$ cat src/rtl/line_sensor_tracker_if.sv
// line_sensor_tracker_if
//   Bundles the ADC-side inputs (sweep phase and the three line-sensor
//   readings) with the tracker results consumed by the motion controller.
//   master : drives data_frame / d_out_ch5..7, observes the tracker outputs.
//   slave  : the tracker itself.
interface line_sensor_tracker_if;
  logic [1:0]        data_frame;
  logic [11:0]       d_out_ch5;
  logic [11:0]       d_out_ch6;
  logic [11:0]       d_out_ch7;
  logic [2:0]        line_bits;
  logic signed [2:0] line_err;
  logic              sample_valid;
  logic              node_pulse;
  logic [3:0]        node_count;
  logic              line_lost;

  modport master (
    output data_frame, d_out_ch5, d_out_ch6, d_out_ch7,
    input  line_bits, line_err, sample_valid, node_pulse, node_count, line_lost
  );

  modport slave (
    input  data_frame, d_out_ch5, d_out_ch6, d_out_ch7,
    output line_bits, line_err, sample_valid, node_pulse, node_count, line_lost
  );
endinterface

$ cat src/rtl/line_sensor_tracker.sv
// line_sensor_tracker
//   Per-sweep processing of the left/centre/right line sensors: 4-sweep
//   moving average, hysteresis classification, debounce, then steering
//   error, junction (node) detection and line-lost detection.
//   clk_50 : system clock, all logic on posedge
//   rst    : synchronous active-high reset
//   bus    : slave side of line_sensor_tracker_if
//            in : data_frame, d_out_ch5 (left), d_out_ch6 (centre), d_out_ch7 (right)
//            out: line_bits, line_err, sample_valid, node_pulse, node_count, line_lost
//   Pipeline (T = sweep_done cycle, each stage registers at the end of its cycle):
//     T capture windows, T+1 average, T+2 class/debounce, T+3 outputs.
module line_sensor_tracker #(
  parameter logic [11:0] TH_HI       = 12'd2000,
  parameter logic [11:0] TH_LO       = 12'd1000,
  parameter logic [2:0]  DEBOUNCE    = 3'd2,
  parameter logic [3:0]  NODE_SWEEPS = 4'd3,
  parameter logic [3:0]  LOST_SWEEPS = 4'd8
) (
  input logic                  clk_50,
  input logic                  rst,
  line_sensor_tracker_if.slave bus
);

  // channel index matches line_bits position: 2 = left, 1 = centre, 0 = right
  logic [1:0]  df_s1, df_s2, df_prev;
  logic        sweep_done;
  logic [11:0] ch_in   [0:2];
  logic [11:0] win     [0:2][0:3];
  logic [11:0] avg     [0:2];
  logic [11:0] avg_nxt [0:2];
  logic [2:0]  cls, cls_nxt;
  logic [2:0]  db;
  logic [2:0]  db_cnt  [0:2];
  logic [2:0]  prime_cnt;
  logic        v0, v1, v2;
  logic        p0, p1, p2;
  logic [3:0]  node_run, lost_run, lost_nxt;

  logic [2:0]        line_bits_q;
  logic signed [2:0] line_err_q, err_nxt;
  logic              sample_valid_q, node_pulse_q, line_lost_q;
  logic [3:0]        node_count_q;

  assign sweep_done = (df_prev == 2'd2) && (df_s2 == 2'd0);

  assign ch_in[2] = bus.d_out_ch5;
  assign ch_in[1] = bus.d_out_ch6;
  assign ch_in[0] = bus.d_out_ch7;

  always_comb begin
    for (int i = 0; i < 3; i++) begin
      logic [13:0] sum;
      sum = 14'(win[i][0]) + 14'(win[i][1]) + 14'(win[i][2]) + 14'(win[i][3]);
      avg_nxt[i] = 12'(sum >> 2);
      if (avg[i] >= TH_HI)      cls_nxt[i] = 1'b1;
      else if (avg[i] <= TH_LO) cls_nxt[i] = 1'b0;
      else                      cls_nxt[i] = cls[i];
    end
  end

  always_comb begin
    err_nxt = line_err_q;
    case (db)
      3'b100: err_nxt = -3'sd2;
      3'b110: err_nxt = -3'sd1;
      3'b010: err_nxt = 3'sd0;
      3'b011: err_nxt = 3'sd1;
      3'b001: err_nxt = 3'sd2;
      3'b111: err_nxt = 3'sd0;
      3'b101: err_nxt = 3'sd0;
      default: err_nxt = line_err_q;  // 000: no line seen, keep last steering
    endcase
    lost_nxt = (lost_run == 4'hF) ? lost_run : lost_run + 4'd1;
  end

  always_ff @(posedge clk_50) begin
    if (rst) begin
      df_s1          <= '0;
      df_s2          <= '0;
      df_prev        <= '0;
      cls            <= '0;
      db             <= '0;
      prime_cnt      <= '0;
      {v0, v1, v2}   <= '0;
      {p0, p1, p2}   <= '0;
      node_run       <= '0;
      lost_run       <= '0;
      line_bits_q    <= '0;
      line_err_q     <= '0;
      sample_valid_q <= 1'b0;
      node_pulse_q   <= 1'b0;
      node_count_q   <= '0;
      line_lost_q    <= 1'b0;
      for (int i = 0; i < 3; i++) begin
        avg[i]    <= '0;
        db_cnt[i] <= '0;
        for (int j = 0; j < 4; j++) win[i][j] <= '0;
      end
    end else begin
      df_s1   <= bus.data_frame;
      df_s2   <= df_s1;
      df_prev <= df_s2;

      // stage T: capture; the primed tag travels with the sweep so that
      // back-to-back sweeps are each judged by their own position
      v0 <= sweep_done;
      p0 <= sweep_done && (prime_cnt >= 3'd3);
      if (sweep_done) begin
        for (int i = 0; i < 3; i++) begin
          win[i][3] <= win[i][2];
          win[i][2] <= win[i][1];
          win[i][1] <= win[i][0];
          win[i][0] <= ch_in[i];
        end
        if (prime_cnt != 3'd4) prime_cnt <= prime_cnt + 3'd1;
      end

      // stage T+1: average
      v1 <= v0;
      p1 <= p0;
      if (v0) begin
        for (int i = 0; i < 3; i++) avg[i] <= avg_nxt[i];
      end

      // stage T+2: hysteresis + debounce (runs during priming too)
      v2 <= v1;
      p2 <= p1;
      if (v1) begin
        for (int i = 0; i < 3; i++) begin
          cls[i] <= cls_nxt[i];
          if (cls_nxt[i] == db[i]) begin
            db_cnt[i] <= '0;
          end else if (db_cnt[i] + 3'd1 == DEBOUNCE) begin
            db[i]     <= cls_nxt[i];
            db_cnt[i] <= '0;
          end else begin
            db_cnt[i] <= db_cnt[i] + 3'd1;
          end
        end
      end

      // stage T+3: published outputs
      sample_valid_q <= 1'b0;
      node_pulse_q   <= 1'b0;
      if (v2 && p2) begin
        sample_valid_q <= 1'b1;
        line_bits_q    <= db;
        line_err_q     <= err_nxt;

        if (db == 3'b111) begin
          if (node_run != 4'hF) node_run <= node_run + 4'd1;
          // run counter passes NODE_SWEEPS-1 only once per 111 run
          if (node_run == NODE_SWEEPS - 4'd1) begin
            node_pulse_q <= 1'b1;
            if (node_count_q != 4'hF) node_count_q <= node_count_q + 4'd1;
          end
        end else begin
          node_run <= '0;
        end

        if (db == 3'b000) begin
          lost_run <= lost_nxt;
          if (lost_nxt >= LOST_SWEEPS) line_lost_q <= 1'b1;
        end else begin
          lost_run    <= '0;
          line_lost_q <= 1'b0;
        end
      end
    end
  end

  assign bus.line_bits    = line_bits_q;
  assign bus.line_err     = line_err_q;
  assign bus.sample_valid = sample_valid_q;
  assign bus.node_pulse   = node_pulse_q;
  assign bus.node_count   = node_count_q;
  assign bus.line_lost    = line_lost_q;

endmodule

$ cat src/flat_wrapper.sv
// flat-port wrapper written by rule: the top's interface ports become plain ports
module line_sensor_tracker_flat 
#(
  parameter logic [11:0] TH_HI       = 12'd2000,
  parameter logic [11:0] TH_LO       = 12'd1000,
  parameter logic [2:0]  DEBOUNCE    = 3'd2,
  parameter logic [3:0]  NODE_SWEEPS = 4'd3,
  parameter logic [3:0]  LOST_SWEEPS = 4'd8
)
  (clk_50, rst, bus_data_frame, bus_d_out_ch5, bus_d_out_ch6, bus_d_out_ch7, bus_line_bits, bus_line_err, bus_sample_valid, bus_node_pulse, bus_node_count, bus_line_lost);
  line_sensor_tracker_if bus_i ();
  input logic clk_50;
  input logic rst;
  input wire logic [$bits(bus_i.data_frame)-1:0] bus_data_frame;
  input wire logic [$bits(bus_i.d_out_ch5)-1:0] bus_d_out_ch5;
  input wire logic [$bits(bus_i.d_out_ch6)-1:0] bus_d_out_ch6;
  input wire logic [$bits(bus_i.d_out_ch7)-1:0] bus_d_out_ch7;
  output wire logic [$bits(bus_i.line_bits)-1:0] bus_line_bits;
  output wire logic [$bits(bus_i.line_err)-1:0] bus_line_err;
  output wire logic [$bits(bus_i.sample_valid)-1:0] bus_sample_valid;
  output wire logic [$bits(bus_i.node_pulse)-1:0] bus_node_pulse;
  output wire logic [$bits(bus_i.node_count)-1:0] bus_node_count;
  output wire logic [$bits(bus_i.line_lost)-1:0] bus_line_lost;
  assign bus_i.data_frame = bus_data_frame;
  assign bus_i.d_out_ch5 = bus_d_out_ch5;
  assign bus_i.d_out_ch6 = bus_d_out_ch6;
  assign bus_i.d_out_ch7 = bus_d_out_ch7;
  assign bus_line_bits = bus_i.line_bits;
  assign bus_line_err = bus_i.line_err;
  assign bus_sample_valid = bus_i.sample_valid;
  assign bus_node_pulse = bus_i.node_pulse;
  assign bus_node_count = bus_i.node_count;
  assign bus_line_lost = bus_i.line_lost;
  line_sensor_tracker #(.TH_HI(TH_HI), .TH_LO(TH_LO), .DEBOUNCE(DEBOUNCE), .NODE_SWEEPS(NODE_SWEEPS), .LOST_SWEEPS(LOST_SWEEPS)) u_core (.clk_50(clk_50), .rst(rst), .bus(bus_i));
endmodule
$ cat config.mk
export PLATFORM = asap7
export DESIGN_NAME = line_sensor_tracker_flat
export DESIGN_NICKNAME = d
export VERILOG_FILES = /design/src/rtl/line_sensor_tracker_if.sv /design/src/rtl/line_sensor_tracker.sv /design/src/flat_wrapper.sv
export SDC_FILE = /design/constraint.sdc
export NUM_CORES = 1
export LEC_CHECK = 0
export BUFFER_PORTS_ARGS = -buffer_cell BUFx3_ASAP7_75t_R
export CAP_MARGIN = 30
export CORE_MARGIN = 0.5
export CORE_UTILIZATION = 25
export CORNER = TC
export CTS_CLUSTER_DIAMETER = 50
export DETAILED_ROUTE_END_ITERATION = 6
export GPL_TIMING_DRIVEN = 0
export SYNTH_ARGS = -nofsm -noshare
export SYNTH_HDL_FRONTEND = slang
export SYNTH_SLANG_ARGS = --single-unit
$ cat constraint.sdc
# times in ps, capacitances in fF
create_clock -name clk_50 -period 1673 [get_ports clk_50]
set_input_delay 501.9 -clock clk_50 [delete_from_list [all_inputs] [get_ports clk_50]]
set_output_delay 501.9 -clock clk_50 [all_outputs]
set_load 2 [all_outputs]
## Word-level counts from Yosys, hierarchy flattened

Memories as Yosys holds them, arrays and structs flattened.
Cells that the tools add are included.
W data, S select, Z words.

| cells by class | value |
|---|---|
| $add $sub $neg | 16 |
| $mul | 0 |
| divide/modulo/power cells | 0 |
| magnitude comparators | 8 |
| equal/unequal tests | 21 |
| shift operators | 0 |
| muxes and demuxes | 89 |
| bitwise logic cells | 29 |
| reduce and logical (&&, ||, !) cells | 16 |

Operators with widths:

| kind | number |
|---|---|
| $mux W12 | 15 |
| $add A14 B12 Y14 | 6 |
| $mux W1 | 60 |
| $add A12 B12 Y13 | 3 |
| $ge A12 B11 Y1 const B | 3 |
| $le A12 B10 Y1 const B | 3 |
| $mux W3 | 9 |
| $or A1 B1 Y1 | 24 |
| $mux W4 | 4 |
| $eq A3 B2 Y1 const B | 5 |
| $pmux W3 S5 | 1 |
| $add A3 B1 Y3 const B | 4 |
| $add A4 B1 Y4 const B | 3 |
| $eq A3 B3 Y1 const B | 4 |
| $reduce_and A3 Y1 | 3 |
| $ne A4 B4 Y1 const B | 2 |
| $reduce_and A2 Y1 | 4 |
| $reduce_or A3 Y1 | 2 |
| $not A1 Y1 | 5 |
| $reduce_bool A5 Y1 | 1 |
| $eq A4 B2 Y1 const B | 1 |
| $eq A4 B4 Y1 const B | 1 |
| $ge A4 B4 Y1 const B | 1 |
| $ne A2 B2 Y1 const B | 2 |
| 9 further kinds | 13 |

| word-level totals | value |
|---|---|
| flip-flop bits (word level) | 42 |
| latch bits | 0 |
| memory bits (writable) | 189 |
| ROM bits | 0 |
| bits of input ports | 40 |
| output and inout bits | 13 |
| memories kept | 3 |

Memories:

| memory | words | bits a word | read ports | clocked after Yosys merged registers in | write ports | RTL line | text |
|---|---|---|---|---|---|---|---|
| u_core.win | 3 | 48 | 3 | 0 | 3 | line_sensor_tracker.sv:28 | `logic [11:0] win [0:2][0:3];` |
| u_core.avg | 3 | 12 | 3 | 0 | 3 | line_sensor_tracker.sv:29 | `logic [11:0] avg [0:2];` |
| u_core.db_cnt | 3 | 3 | 3 | 0 | 3 | line_sensor_tracker.sv:33 | `logic [2:0] db_cnt [0:2];` |

## Logic depth before layout (Yosys ltp)

Gate-level depths: netlist of the first run.
An unclocked memory read counts as a cell.

| logic depth | value |
|---|---|
| word-level depth | 12 |
| depth in mapped cells | 14 |
| gate-level depth less buffers | 14 |

## Least setup slack after synthesis of the first run

OpenSTA, ideal clock, no wires.

| timing path | value |
|---|---|
| path type | input to register |
| start | in rst |
| end | mem u_core.db_cnt[0][2] |
| library setup time | 17.5 ps |
| data arrival time | 663.6 ps |
| required time | 1655.5 ps |
| path slack | 991.9 ps |
| stages | 7 |
| buffers on the path | 1 |
| cells stage by stage | OR2x2 BUFx2 INVx1 AND4x1 AND3x1 AO21x1 OR3x1 |

RTL lines:

| item | RTL line | text |
|---|---|---|
| start, declared | flat_wrapper.sv:13 | `input logic rst;` |
| end, declared | line_sensor_tracker.sv:33 |  |

## Worst setup path in the final report of the first run

| timing path | value |
|---|---|
| start | reg u_core.node_count_q[1] (netlist: u_core.bus.node_count[1]) |
| end | out bus_node_count[1] |

RTL lines:

| item | RTL line | text |
|---|---|---|
| start, declared | line_sensor_tracker.sv:42 | `logic [3:0] node_count_q;` |
| start signal, assigned | line_sensor_tracker.sv:155 | `if (node_count_q != 4'hF) node_count_q <= node_count_q + 4'd1;` |
| end, declared | flat_wrapper.sv:22 | `output wire logic [$bits(bus_i.node_count)-1:0] bus_node_count;` |

No word-level cell between the ends.

==> out/qor_table.md, run 1 <==
| Stage | Metric | Value |
|:---|:---|:---|
| status | Status | finished clean |
| global route | Vias in the first global route | 12,440 |
| pwr | Sw power | 0.09456 mW |
| layout | Post-route non-filler standard cell count | 1,871 |
| routing | Wire length reported by the detailed router | 3.968 mm |
| global route | Sum of overflow across all layers after global routing | 0 |
| logic synthesis | Largest cells by area after synthesis | DFFHQNx1 (34%), OA211x2 (11%), NAND2x1 (7.4%), XNOR2x2 (5.3%), INVx1 (4.3%) |
| logic synthesis | Number of instances in the synthesized netlist | 1,530 |
| critical path | Critical path data required time | 1171 ps |
| logic synthesis | Area share of the largest cell type after synthesis | 33.51% |
| critical path | Largest driver fanout on the critical path | 5 |
| logic synthesis | Number of library cell types mapped by synthesis | 43 |
| logic synthesis | Fraction of registers with async set or reset after synthesis | 0% |
| routing | Antenna-violating nets left | 0 |
| worst hold path | Worst Hold Class | reg2reg |
| clock network | Post-CTS resize count | 0 |
| clock network | Insertion delay to the later sink of the worst-skew pair | 90 ps |
| timing | Final period utilization | 41.79% |
| pwr | Clock share of power | 39.4% |
| pwr | Proportion of power drawn by combinational gates | 13.1% |
| pwr | Peak VDD IR | 668.7 uV |
| critical path | Largest stage delay, worst path | 66 ps |
| critical path | Slowest cell on the critical path | DFFHQNx1 |
| placed design | Detail Placement HPWL | 3.060 mm |
| clock network | TritonCTS sink count | 231 |
| placed design | Input/output buffers | 52 |
| logic synthesis | Mean cell area of the mapped netlist | 0.1314 sq um |
| pwr | Share of power burned in registers | 47.4% |
| critical path | Reg-to-reg endpoint | u_core.avg[0][34] |
| timing | Final Hold Vio Count | 0 |
| critical path | Cell family contributing the most delay on the critical path | flip-flops |
| layout | Area of the multi-input gates | 116.0 sq um |
| pwr | Pint | 0.2689 mW |
| logic synthesis | Number of storage elements in the synthesis netlist | 231 |
| layout | Layout Cell Area excl Fill | 220.3 sq um |
| timing | Tightest Pin Transition | 186.2 ps |
| global route | Global router's overall resource usage | 5.521% |
| layout | Most frequent cells in the layout | DFFHQNx1 (231), INVx1 (198), OA211x2 (183), NAND2x1 (170), BUFx2 (90) |
| layout | Total number of nets in the final design | 1,682 |
| layout | Count of inserted antenna diode cells | 0 |
| critical path | Stages on worst setup path | 2 |
| logic synthesis | Warnings from Yosys | 2 |
| layout | Storage element area | 67.36 sq um |
| clock network | Clock edge transition at the registers on the reported setup and hold paths | 18 ps |
| clock network | Post CTS Setup Buffer Count | 0 |
| clock network | Total number of H-tree levels | 1 |
| placed design | Placer's final routability congestion estimate | 0.5514 |
| run | Max Cap Viol | 0 |
| layout | Share of final-layout standard cells stronger than drive strength 1 | 40.62% |
| timing | Max transition margin | 41.83% |
| layout | Leading cell type in the layout, fill and taps excluded | DFFHQNx1 |
| logic synthesis | Sequential-to-total area share from yosys stat | 33.51% |
| routing | Detailed Route Iter0 Violations | 341 |
| critical path | Critical register-to-register path startpoint | u_core.win[0][132] |
| routing | Vias | 13,380 |
| timing | Setup TNS | 0 ps |
| routing | DR WL M3 | 1.928 mm |
| clock network | Clk Tree Root Cell | BUFx8 |
| logic synthesis | Prevailing post-synth register cell | DFFHQNx1 |
| timing | Minimum clock period after layout | 699.1 ps |
| timing | Fmax achieved | 1430 MHz |
| pwr | Areal power density over the cells | 1651 mW/mm^2 |
| floorplanning | Area of the die | 861.7 sq um |
| floorplanning | Starting utilization of the core area | 25.30% |
| critical path | Arrival time at the worst endpoint | 197 ps |
| critical path | Critical Setup Path Class | reg2out |
| logic synthesis | Syn Nets | 1,612 |
| critical path | Buf+Inv Stages, Crit Path | 2 |
| floorplanning | Die width | 29.36 um |
| critical path | Cell Chain, Critical Path | INVx1 > BUFx3 |
| critical path | Worst setup path endpoint | bus_node_count[1] |
| placed design | Cell Area, Placed | 213.2 sq um |
| pwr | Switching share of total power | 26.00% |
| routing | Detailed-route wire length per cell | 2.121 um |
| global route | Pin count of the biggest net entering global routing | 24 |
| pwr | Static Leakage | 218.0 nW |
| critical path | Source of the critical timing path | u_core.bus.node_count[1] |
| critical path | Reg2Reg Setup Slack | 1033 ps |
| placed design | Instance count after placement with tap cells included | 1,843 |
| critical path | Worst setup SP type | flop |
| global route | First-pass GRT wire length | 6.280 mm |
| clock network | Clock buffer count from CTS | 16 |
| layout | Synth-to-Final Area Change | 9.611% |
| routing | Total routed wire length on the M2 layer | 1.714 mm |
| logic synthesis | Cell type with the largest total area after synthesis | DFFHQNx1 |
| routing | DRC violation count after routing | 0 |
| clock network | Maximum number of buffers from clock root to sink | 3 |
| floorplanning | # IOs | 53 |
| clock network | # hold bufs at CTS | 0 |
| timing | Setup repair after global routing missed its margin | false |
| timing | Pins over their slew limit | 0 |
| placed design | Worst-case setup slack after placement | 941.5 ps |
| floorplanning | Row count | 104 |
| floorplanning | Height of the die | 29.36 um |
| critical path | Critical Path End Type | output port |
| timing | Number of endpoints failing setup at the final stage | 0 |
| timing | Worst Clk Skew | 10.35 ps |
| critical path | Cells on worst reg2reg path | 13 |
| floorplanning | Core Region | 794.6 sq um |
| routing | Total iterations of the first detailed-routing run | 4 |
| layout | Fillers | 3,314 |
| timing | Worst setup slack after layout | 973.9 ps |
| logic synthesis | Area of the mapped netlist | 201.0 sq um |
| clock network | CTS tree | done |
| routing | Avg Vias per Cell | 7.152 |
| routing | M4 wire length | 241 um |
==> final cells by class <==
type                    instances  share of cell area (%)
well taps                     261                   3.454
flip-flops and latches        231                   30.57
inverters                     198                   3.931
clock buffers                  19                   2.620
multi-input cells             991                   52.65
repair buffers                 52                   2.065
clock inverters                 9                  0.6286
plain buffers                 110                   4.076
==> power groups by stage <==
stage | combinational [mW] | clock (mW) | sequential [mW]
final | 0.0478 | 0.143 | 0.173
after global routing | 0.0502 | 0.150 | 0.172
after CTS | 0.0480 | 0.146 | 0.173
after detailed placement | 0.0479 | 0 | 0.178
after global placement | 0.0473 | 0 | 0.178
after floorplan | 0.0404 | 0 | 0.178
==> per-stage QoR <==
step	total power [mW]	utilization [%]	hold WS, ps
after floorplan	0.2181	-	48.86
after global placement	0.2254	26.83	49.12
after detailed placement	0.2260	26.83	49.54
after CTS	0.3664	27.73	49.21
after global routing	0.3728	27.73	49.44
final	0.3637	27.73	47.93
==> synthesized netlist by cell type, drive strengths merged, types with 35 or more instances <==
library cell / count
OR2: 50
AND2: 35
AO21: 48
INV: 198
DFFHQN: 231
OA211: 183
BUF: 110
FA: 42
XNOR2: 70
OA21: 43
NAND2: 170
OR3: 39
==> sequential cells by signal, indices dropped and copies added (netlist names), 3 cells and up <==
| name | flops |
|---|---|
| u_core.avg | 36 |
| u_core.node_run | 4 |
| u_core.win | 144 |
| u_core.cls | 3 |
| u_core.bus.line_bits | 3 |
| u_core.bus.node_count | 4 |
| u_core.db_cnt | 9 |
| u_core.prime_cnt | 3 |
| u_core.db | 3 |
| u_core.bus.line_err | 3 |
| u_core.lost_run | 4 |
==> worst min-delay path by stage <==
stage | startpoint | to | slack [ps] | depth (start not counted)
floorplan | u_core.df_s1[0] | u_core.df_s2[0] | 49 | 1
global placement | u_core.p1 | u_core.p2 | 49 | 1
detailed placement | u_core.p1 | u_core.p2 | 50 | 1
CTS | u_core.p0 | u_core.p1 | 49 | 1
global route | u_core.p0 | u_core.p1 | 49 | 1
finish | u_core.p0 | u_core.p1 | 48 | 1
==> metal layers <==
metal  track usage, %  part of all wire, %  vias to the layer above
M7                  0                    0                        -
M6                  0                    0                        0
M5             0.8946                  2.1                        0
M4              1.127                  6.1                       63
M3              11.17                   49                      506
M2              13.54                   43                     7537
M1                  -                    -                     5276
==> cells by family (layout without fill, tap and decap cells) <==
| logic type | count (synthesis) | count (layout) | share of synthesized area [%] |
|---|---|---|---|
| and+or+nand+nor | 391 | 391 | 17.65 |
| DFF | 231 | 231 | 33.51 |
| adders and majority gates | 70 | 70 | 6.093 |
| AOI/OAI and AO/OA | 426 | 426 | 25.65 |
| xor gates and xnor gates | 104 | 104 | 8.327 |
| buffers and inverters | 308 | 388 | 8.776 |
Power figures use the tool's default switching activity.
==> run 2, diff against run 1 <==
Clock period 1673 ps to 580 ps, I/O delays scaled along.
==> out/qor_table.md, run 2 (synthesis results as in run 1) <==
| Stage | Metric | Value |
|:---|:---|:---|
| routing | DRC violation count after routing | 0 |
| floorplanning | # IOs | 53 |
| timing | Fmax achieved | 1784 MHz |
| routing | Avg Vias per Cell | 7.188 |
| routing | Vias | 13,610 |
| placed design | Cell Area, Placed | 213.2 sq um |
| timing | Final period utilization | 96.64% |
| global route | First-pass GRT wire length | 6.419 mm |
| critical path | Reg-to-reg endpoint | u_core.avg[0][23] |
| timing | Minimum clock period after layout | 560.5 ps |
| clock network | Clk Tree Root Cell | BUFx8 |
| routing | Antenna-violating nets left | 0 |
| timing | Number of endpoints failing setup at the final stage | 0 |
| layout | Share of final-layout standard cells stronger than drive strength 1 | 41.64% |
| critical path | Source of the critical timing path | u_core.win[0][72] |
| layout | Total number of nets in the final design | 1,705 |
| floorplanning | Core Region | 794.6 sq um |
| layout | Most frequent cells in the layout | DFFHQNx1 (229), INVx1 (198), OA211x2 (183), NAND2x1 (170), BUFx2 (90) |
| global route | Pin count of the biggest net entering global routing | 23 |
| timing | Worst Clk Skew | 9.403 ps |
| pwr | Switching share of total power | 24.87% |
| layout | Count of inserted antenna diode cells | 0 |
| critical path | Cell Chain, Critical Path | BUFx3 > OA222x2 > OR3x1 > OR2x2 > AO21x1 > XOR2x2 > FAx1 > XOR2x2 > OA21x2 > AND3x1 > OA21x2 > OA31x2 > OA31x2 |
| layout | Most flops, register | u_core.win |
| worst hold path | Hold Path Sink | u_core.df_s2[0] |
| critical path | Largest stage delay, worst path | 111 ps |
| layout | Largest registers | u_core.win (144), u_core.avg (36), u_core.db_cnt (9) |
| critical path | Critical Path End Type | flop |
| floorplanning | Height of the die | 29.36 um |
| critical path | Cells on worst reg2reg path | 13 |
| timing | Pins over their slew limit | 0 |
| global route | Sum of overflow across all layers after global routing | 0 |
| timing | Final Hold Vio Count | 0 |
| worst hold path | Worst min-delay path startpoint | u_core.df_s1[0] |
| status | Status | finished clean |
| worst hold path | Worst Hold Class | reg2reg |
| timing | Worst setup slack after layout | 19.49 ps |
| clock network | Maximum number of buffers from clock root to sink | 3 |
| pwr | Clock share of power | 40.1% |
| timing | Min Hold Slack | 44.73 ps |
| critical path | Critical Setup Path Class | reg2reg |
| critical path | Largest driver fanout on the critical path | 5 |
| run | Max Cap Viol | 0 |
| pwr | Pint | 0.8056 mW |
| pwr | Static Leakage | 222.5 nW |
| pwr | Share of power burned in registers | 46.4% |
| layout | Flip-flop count of the largest register after layout | 144 |
| clock network | CTS tree | done |
| routing | Detailed-route wire length per cell | 2.143 um |
| critical path | Arrival time at the worst endpoint | 633 ps |
| routing | Detailed Route Iter0 Violations | 421 |
| placed design | Input/output buffers | 52 |
| clock network | Total number of H-tree levels | 1 |
| timing | Max transition margin | 54.54% |
| global route | Vias in the first global route | 12,680 |
| critical path | Critical path data required time | 652 ps |
| layout | Layout Cell Area excl Fill | 222.3 sq um |
| floorplanning | Starting utilization of the core area | 25.30% |
| routing | Total iterations of the first detailed-routing run | 4 |
| clock network | Clock edge transition at the registers on the reported setup and hold paths | 17 ps |
| critical path | Slowest cell on the critical path | FAx1 |
| layout | Leading cell type in the layout, fill and taps excluded | DFFHQNx1 |
| routing | Wire length reported by the detailed router | 4.058 mm |
| critical path | Worst setup SP type | flop |
| timing | Tightest Pin Transition | 145.5 ps |
| clock network | TritonCTS sink count | 231 |
| clock network | Insertion delay to the later sink of the worst-skew pair | 86 ps |
| clock network | Clock buffer count from CTS | 16 |
| critical path | Cell family contributing the most delay on the critical path | compound AO/OA/AOI/OAI gates |
| pwr | Peak VDD IR | 1951 uV |
| clock network | # hold bufs at CTS | 0 |
| critical path | Buf+Inv Stages, Crit Path | 1 |
| pwr | Proportion of power drawn by combinational gates | 13.5% |
| floorplanning | Area of the die | 861.7 sq um |
| placed design | Worst-case setup slack after placement | -38.91 ps |
| pwr | Areal power density over the cells | 4825 mW/mm^2 |
| critical path | Critical register-to-register path startpoint | u_core.win[0][72] |
| global route | Global router's overall resource usage | 5.679% |
| layout | Final standard cell utilization of the core | 27.98% |
| placed design | Detail Placement HPWL | 3.120 mm |
| critical path | Reg2Reg Setup Slack | 19 ps |
| floorplanning | Row count | 104 |
| layout | Synth-to-Final Area Change | 10.58% |
| worst hold path | Hold Path Cell Cnt | 1 |
| timing | Setup repair after global routing missed its margin | true |
| pwr | Sw power | 0.2667 mW |
| floorplanning | Die width | 29.36 um |
| placed design | Placer's final routability congestion estimate | 0.5534 |
==> run 2: cell types whose count changed in the layout (fill, tap and decap cells not counted) <==
cell,before,now
BUFx10,1,2
BUFx16f,13,14
BUFx3,60,83
BUFx4f,1,5
CKINVDCx11,1,0
CKINVDCx9p33,1,0
DFFHQNx1,231,229
DFFHQNx2,0,2
INVx3,5,0
INVx5,0,2
INVx6,2,1
XNOR2x1,3,2
XNOR2x2,67,68
==> run 2: worst max path at each step <==
stage,end,depth (start not counted),slack (ps)
2_1_floorplan,u_core.avg[0][34],13,0.9
3_3_place_gp,u_core.avg[0][34],13,-35
3_5_place_dp,u_core.avg[0][22],13,-39
4_1_cts,u_core.avg[0][35],12,0.1
5_1_grt,u_core.avg[0][34],14,-1
6_report,u_core.avg[0][23],13,19
==> run 2: through the flow <==
stage / power (mW) / setup TNS (ps) / instances
floorplan: 0.6288 / 0 / 1530
global placement: 0.6504 / -83.00 / 1843
detailed placement: 0.6519 / -96.71 / 1843
CTS: 1.075 / 0 / 1880
global route: 1.098 / -2.146 / 1894
finish: 1.072 / 0 / 1894
==> run 2: what timing repair did <==
action	CTS	global route
resized for setup	0	2
setup buffers	9	14
pin swaps	5	12
endpoints found under the setup margin	5	6
==> run 2: power by group through the flow <==
stage / sequential (mW) / combinational, mW / clock, mW
6_report: 0.498 / 0.144 / 0.430
2_1_floorplan: 0.513 / 0.116 / 0
5_1_grt: 0.497 / 0.152 / 0.449
3_3_place_gp: 0.513 / 0.137 / 0
3_5_place_dp: 0.514 / 0.138 / 0
4_1_cts: 0.499 / 0.141 / 0.435
==> run 2: cell type report <==
type                    instances  area [sq um]
fillers                      3356         572.3
multi-input cells             991         116.0
flip-flops and latches        231         67.39
plain buffers                 110         8.981
inverters                     198         8.661
well taps                     261         7.611
clock buffers                  25         6.765
repair buffers                 75         6.561
clock inverters                 3        0.3208
==> run 2: per-layer routing <==
layer	vias to the layer above	share of wire, %	GRT usage [%]	wire length (um)
M1	5326	-	-	-
M2	7734	43	13.79	1754
M3	498	50	11.94	2043
M4	56	4.8	0.7511	195
M5	0	1.6	0.8993	65
M6	0	0	0	0
M7	-	0	0	0
==> run 3, diff against run 2 <==
Settings changed: CELL_PAD_IN_SITES_DETAIL_PLACEMENT set to 1, CELL_PAD_IN_SITES_GLOBAL_PLACEMENT set to 1, PLACE_DENSITY_LB_ADDON set to 0.1.
==> out/qor_table.md, run 3 (synthesis results as in run 1) <==
| Stage | Metric | Value |
|:---|:---|:---|
| floorplanning | Die width | 29.36 um |
| placed design | Placer's final routability congestion estimate | 0.5316 |
| global route | Vias in the first global route | 12,760 |
| critical path | Arrival time at the worst endpoint | 639 ps |
| layout | Final standard cell utilization of the core | 28.16% |
| global route | Global router's overall resource usage | 6.517% |
| worst hold path | Hold Path Cell Cnt | 1 |
| clock network | Clock buffer count from CTS | 17 |
| pwr | Proportion of power drawn by combinational gates | 13.6% |
| critical path | Worst setup SP type | flop |
| pwr | Areal power density over the cells | 4833 mW/mm^2 |
| pwr | Peak VDD IR | 2875 uV |
| clock network | # hold bufs at CTS | 0 |
| layout | Synth-to-Final Area Change | 11.31% |
| pwr | Pint | 0.7988 mW |
| status | Status | finished clean |
| layout | Most frequent cells in the layout | DFFHQNx1 (229), INVx1 (198), OA211x2 (183), NAND2x1 (170), BUFx3 (95) |
| layout | Most flops, register | u_core.win |
| global route | Global-route M3 utilization | 13.34% |
| clock network | CTS tree | done |
| clock network | Total number of H-tree levels | 1 |
| clock network | Insertion delay to the later sink of the worst-skew pair | 90 ps |
| worst hold path | Hold Path Sink | u_core.p1 |
| floorplanning | # IOs | 53 |
| critical path | Critical Path End Type | flop |
| placed design | Detail Placement HPWL | 3.591 mm |
| critical path | Critical Setup Path Class | reg2reg |
| pwr | Sw power | 0.2824 mW |
| clock network | Clock edge transition at the registers on the reported setup and hold paths | 17 ps |
| floorplanning | Height of the die | 29.36 um |
| layout | Largest registers | u_core.win (144), u_core.avg (36), u_core.db_cnt (9) |
| clock network | TritonCTS sink count | 231 |
| floorplanning | Area of the die | 861.7 sq um |
| pwr | Switching share of total power | 26.11% |
| global route | Sum of overflow across all layers after global routing | 0 |
| routing | Total iterations of the first detailed-routing run | 3 |
| run | Max Cap Viol | 0 |
| pwr | Share of power burned in registers | 46.0% |
| placed design | Instance count after placement with tap cells included | 1,843 |
| layout | Storage element area | 67.39 sq um |
| floorplanning | Row count | 104 |
| routing | DR WL M3 | 2.288 mm |
| routing | Wire length reported by the detailed router | 4.694 mm |
| critical path | Reg2Reg Setup Slack | 20 ps |
| timing | Number of endpoints failing setup at the final stage | 0 |
| critical path | Largest driver fanout on the critical path | 5 |
| timing | Final Hold Vio Count | 0 |
| layout | Total number of nets in the final design | 1,718 |
| worst hold path | Worst min-delay path startpoint | u_core.p0 |
| timing | Fmax achieved | 1787 MHz |
| routing | Detailed-route wire length per cell | 2.461 um |
| pwr | Static Leakage | 224.6 nW |
| timing | Setup repair after global routing missed its margin | true |
| critical path | Critical path data required time | 659 ps |
| floorplanning | Starting utilization of the core area | 25.30% |
| global route | Peak-usage layer in the global routing report | M2 |
| timing | Minimum clock period after layout | 559.5 ps |
| global route | Global Route M2 Usage | 16.13% |
| layout | Area of the multi-input gates | 116.0 sq um |
| clock network | Maximum number of buffers from clock root to sink | 3 |
| routing | M4 wire length | 129 um |
| global route | Pin count of the biggest net entering global routing | 23 |
| floorplanning | Core Region | 794.6 sq um |
| critical path | Reg-to-reg endpoint | u_core.avg[0][34] |
| routing | Antenna-violating nets left | 0 |
| routing | Detailed Route Iter0 Violations | 248 |
| layout | Flip-flop count of the largest register after layout | 144 |
| layout | Leading cell type in the layout, fill and taps excluded | DFFHQNx1 |
| layout | Fillers | 4,115 |
| timing | Max transition margin | 52.70% |
| worst hold path | Worst Hold Class | reg2reg |
| layout | Count of inserted antenna diode cells | 0 |
| global route | First-pass GRT wire length | 7.129 mm |
| placed design | Input/output buffers | 52 |
| critical path | Cells on worst reg2reg path | 13 |
| timing | Final period utilization | 96.47% |
| layout | Post-route non-filler standard cell count | 1,907 |
| timing | Tightest Pin Transition | 151.4 ps |
| clock network | Clk Tree Root Cell | BUFx8 |
| routing | DRC violation count after routing | 0 |
| critical path | Critical register-to-register path startpoint | u_core.win[0][132] |
| pwr | Clock share of power | 40.3% |
| layout | Share of final-layout standard cells stronger than drive strength 1 | 42.10% |
| timing | Pins over their slew limit | 0 |
| timing | Worst Clk Skew | 9.882 ps |
| routing | Total routed wire length on the M2 layer | 2.187 mm |
| routing | Avg Vias per Cell | 7.004 |
| global route | M4 Track Usage GR | 1.091% |
| routing | Vias | 13,360 |
==> run 3: cell count changes in the layout (fill, tap and decap cells not counted) <==
cell,previous run,this run
BUFx3,83,95
BUFx4f,5,2
BUFx2,90,92
INVx3,0,2
INVx5,2,0
BUFx10,2,1
CKINVDCx5p33,0,1
CKINVDCx9p33,0,1
INVx8,0,1
==> run 3: per-layer routing <==
metal | share of wire [%] | vias up
M1 | - | 5353
M2 | 47 | 7692
M3 | 49 | 253
M4 | 2.7 | 59
M5 | 1.9 | 0
M6 | 0 | 0
M7 | 0 | -
==> run 3: how the worst max path moves through the flow <==
stage | startpoint | end | cells after the start
after floorplan | u_core.win[0][132] | u_core.avg[0][34] | 13
after detailed placement | u_core.win[0][132] | u_core.avg[0][34] | 13
final | u_core.win[0][132] | u_core.avg[0][34] | 13
after global routing | u_core.win[0][133] | u_core.avg[0][34] | 14
after global placement | u_core.win[0][132] | u_core.avg[0][34] | 13
after CTS | u_core.win[0][132] | u_core.avg[0][34] | 13
==> run 3: worst max-delay path, cell delays in order, from the launching register on <==
cell and delay (ps):
DFFHQNx2 70, NOR2x1 22, FAx1 34, XNOR2x2 43
XNOR2x2 31, FAx1 63, FAx1 50, FAx1 39
INVx1 20, MAJx2 31, AOI211x1 35, OR4x1 51
AND5x1 27, AO221x1 30
==> run 3: layout make-up <==
class | count | area share, %
plain buffers | 110 | 4.014
clock buffers | 23 | 2.841
clock inverters | 6 | 0.5083
inverters | 198 | 3.871
multi-input cells | 991 | 51.84
flip-flops and latches | 231 | 30.12
well taps | 261 | 3.402
repair buffers | 87 | 3.402
==> run 3: metrics by stage <==
step | total power [mW] | area (sq um) | setup WS (ps) | hold WS [ps] | TNS (ps)
2_1_floorplan | 0.6288 | 201.0 | 0.8997 | 48.86 | 0
3_3_place_gp | 0.6539 | 213.2 | -50.52 | 49.66 | -172.0
3_5_place_dp | 0.6545 | 213.2 | -49.79 | 49.44 | -167.1
4_1_cts | 1.093 | 221.9 | -9.710 | 45.55 | -9.710
5_1_grt | 1.117 | 223.7 | -5.340 | 49.77 | -5.340
6_report | 1.081 | 223.7 | 20.48 | 47.14 | 0
==> run 3: power groups by stage <==
stage | clock network (mW) | logic, mW | registers (mW)
after global placement | 0 | 0.140 | 0.514
final | 0.436 | 0.148 | 0.498
after floorplan | 0 | 0.116 | 0.513
after global routing | 0.464 | 0.157 | 0.497
after detailed placement | 0 | 0.141 | 0.514
after CTS | 0.449 | 0.146 | 0.498
==> run 3: repair_timing <==
action,in CTS,in global routing
pin swaps,10,15
gates resized for setup,0,2
endpoints found under the setup margin,8,7
setup buffers,14,21
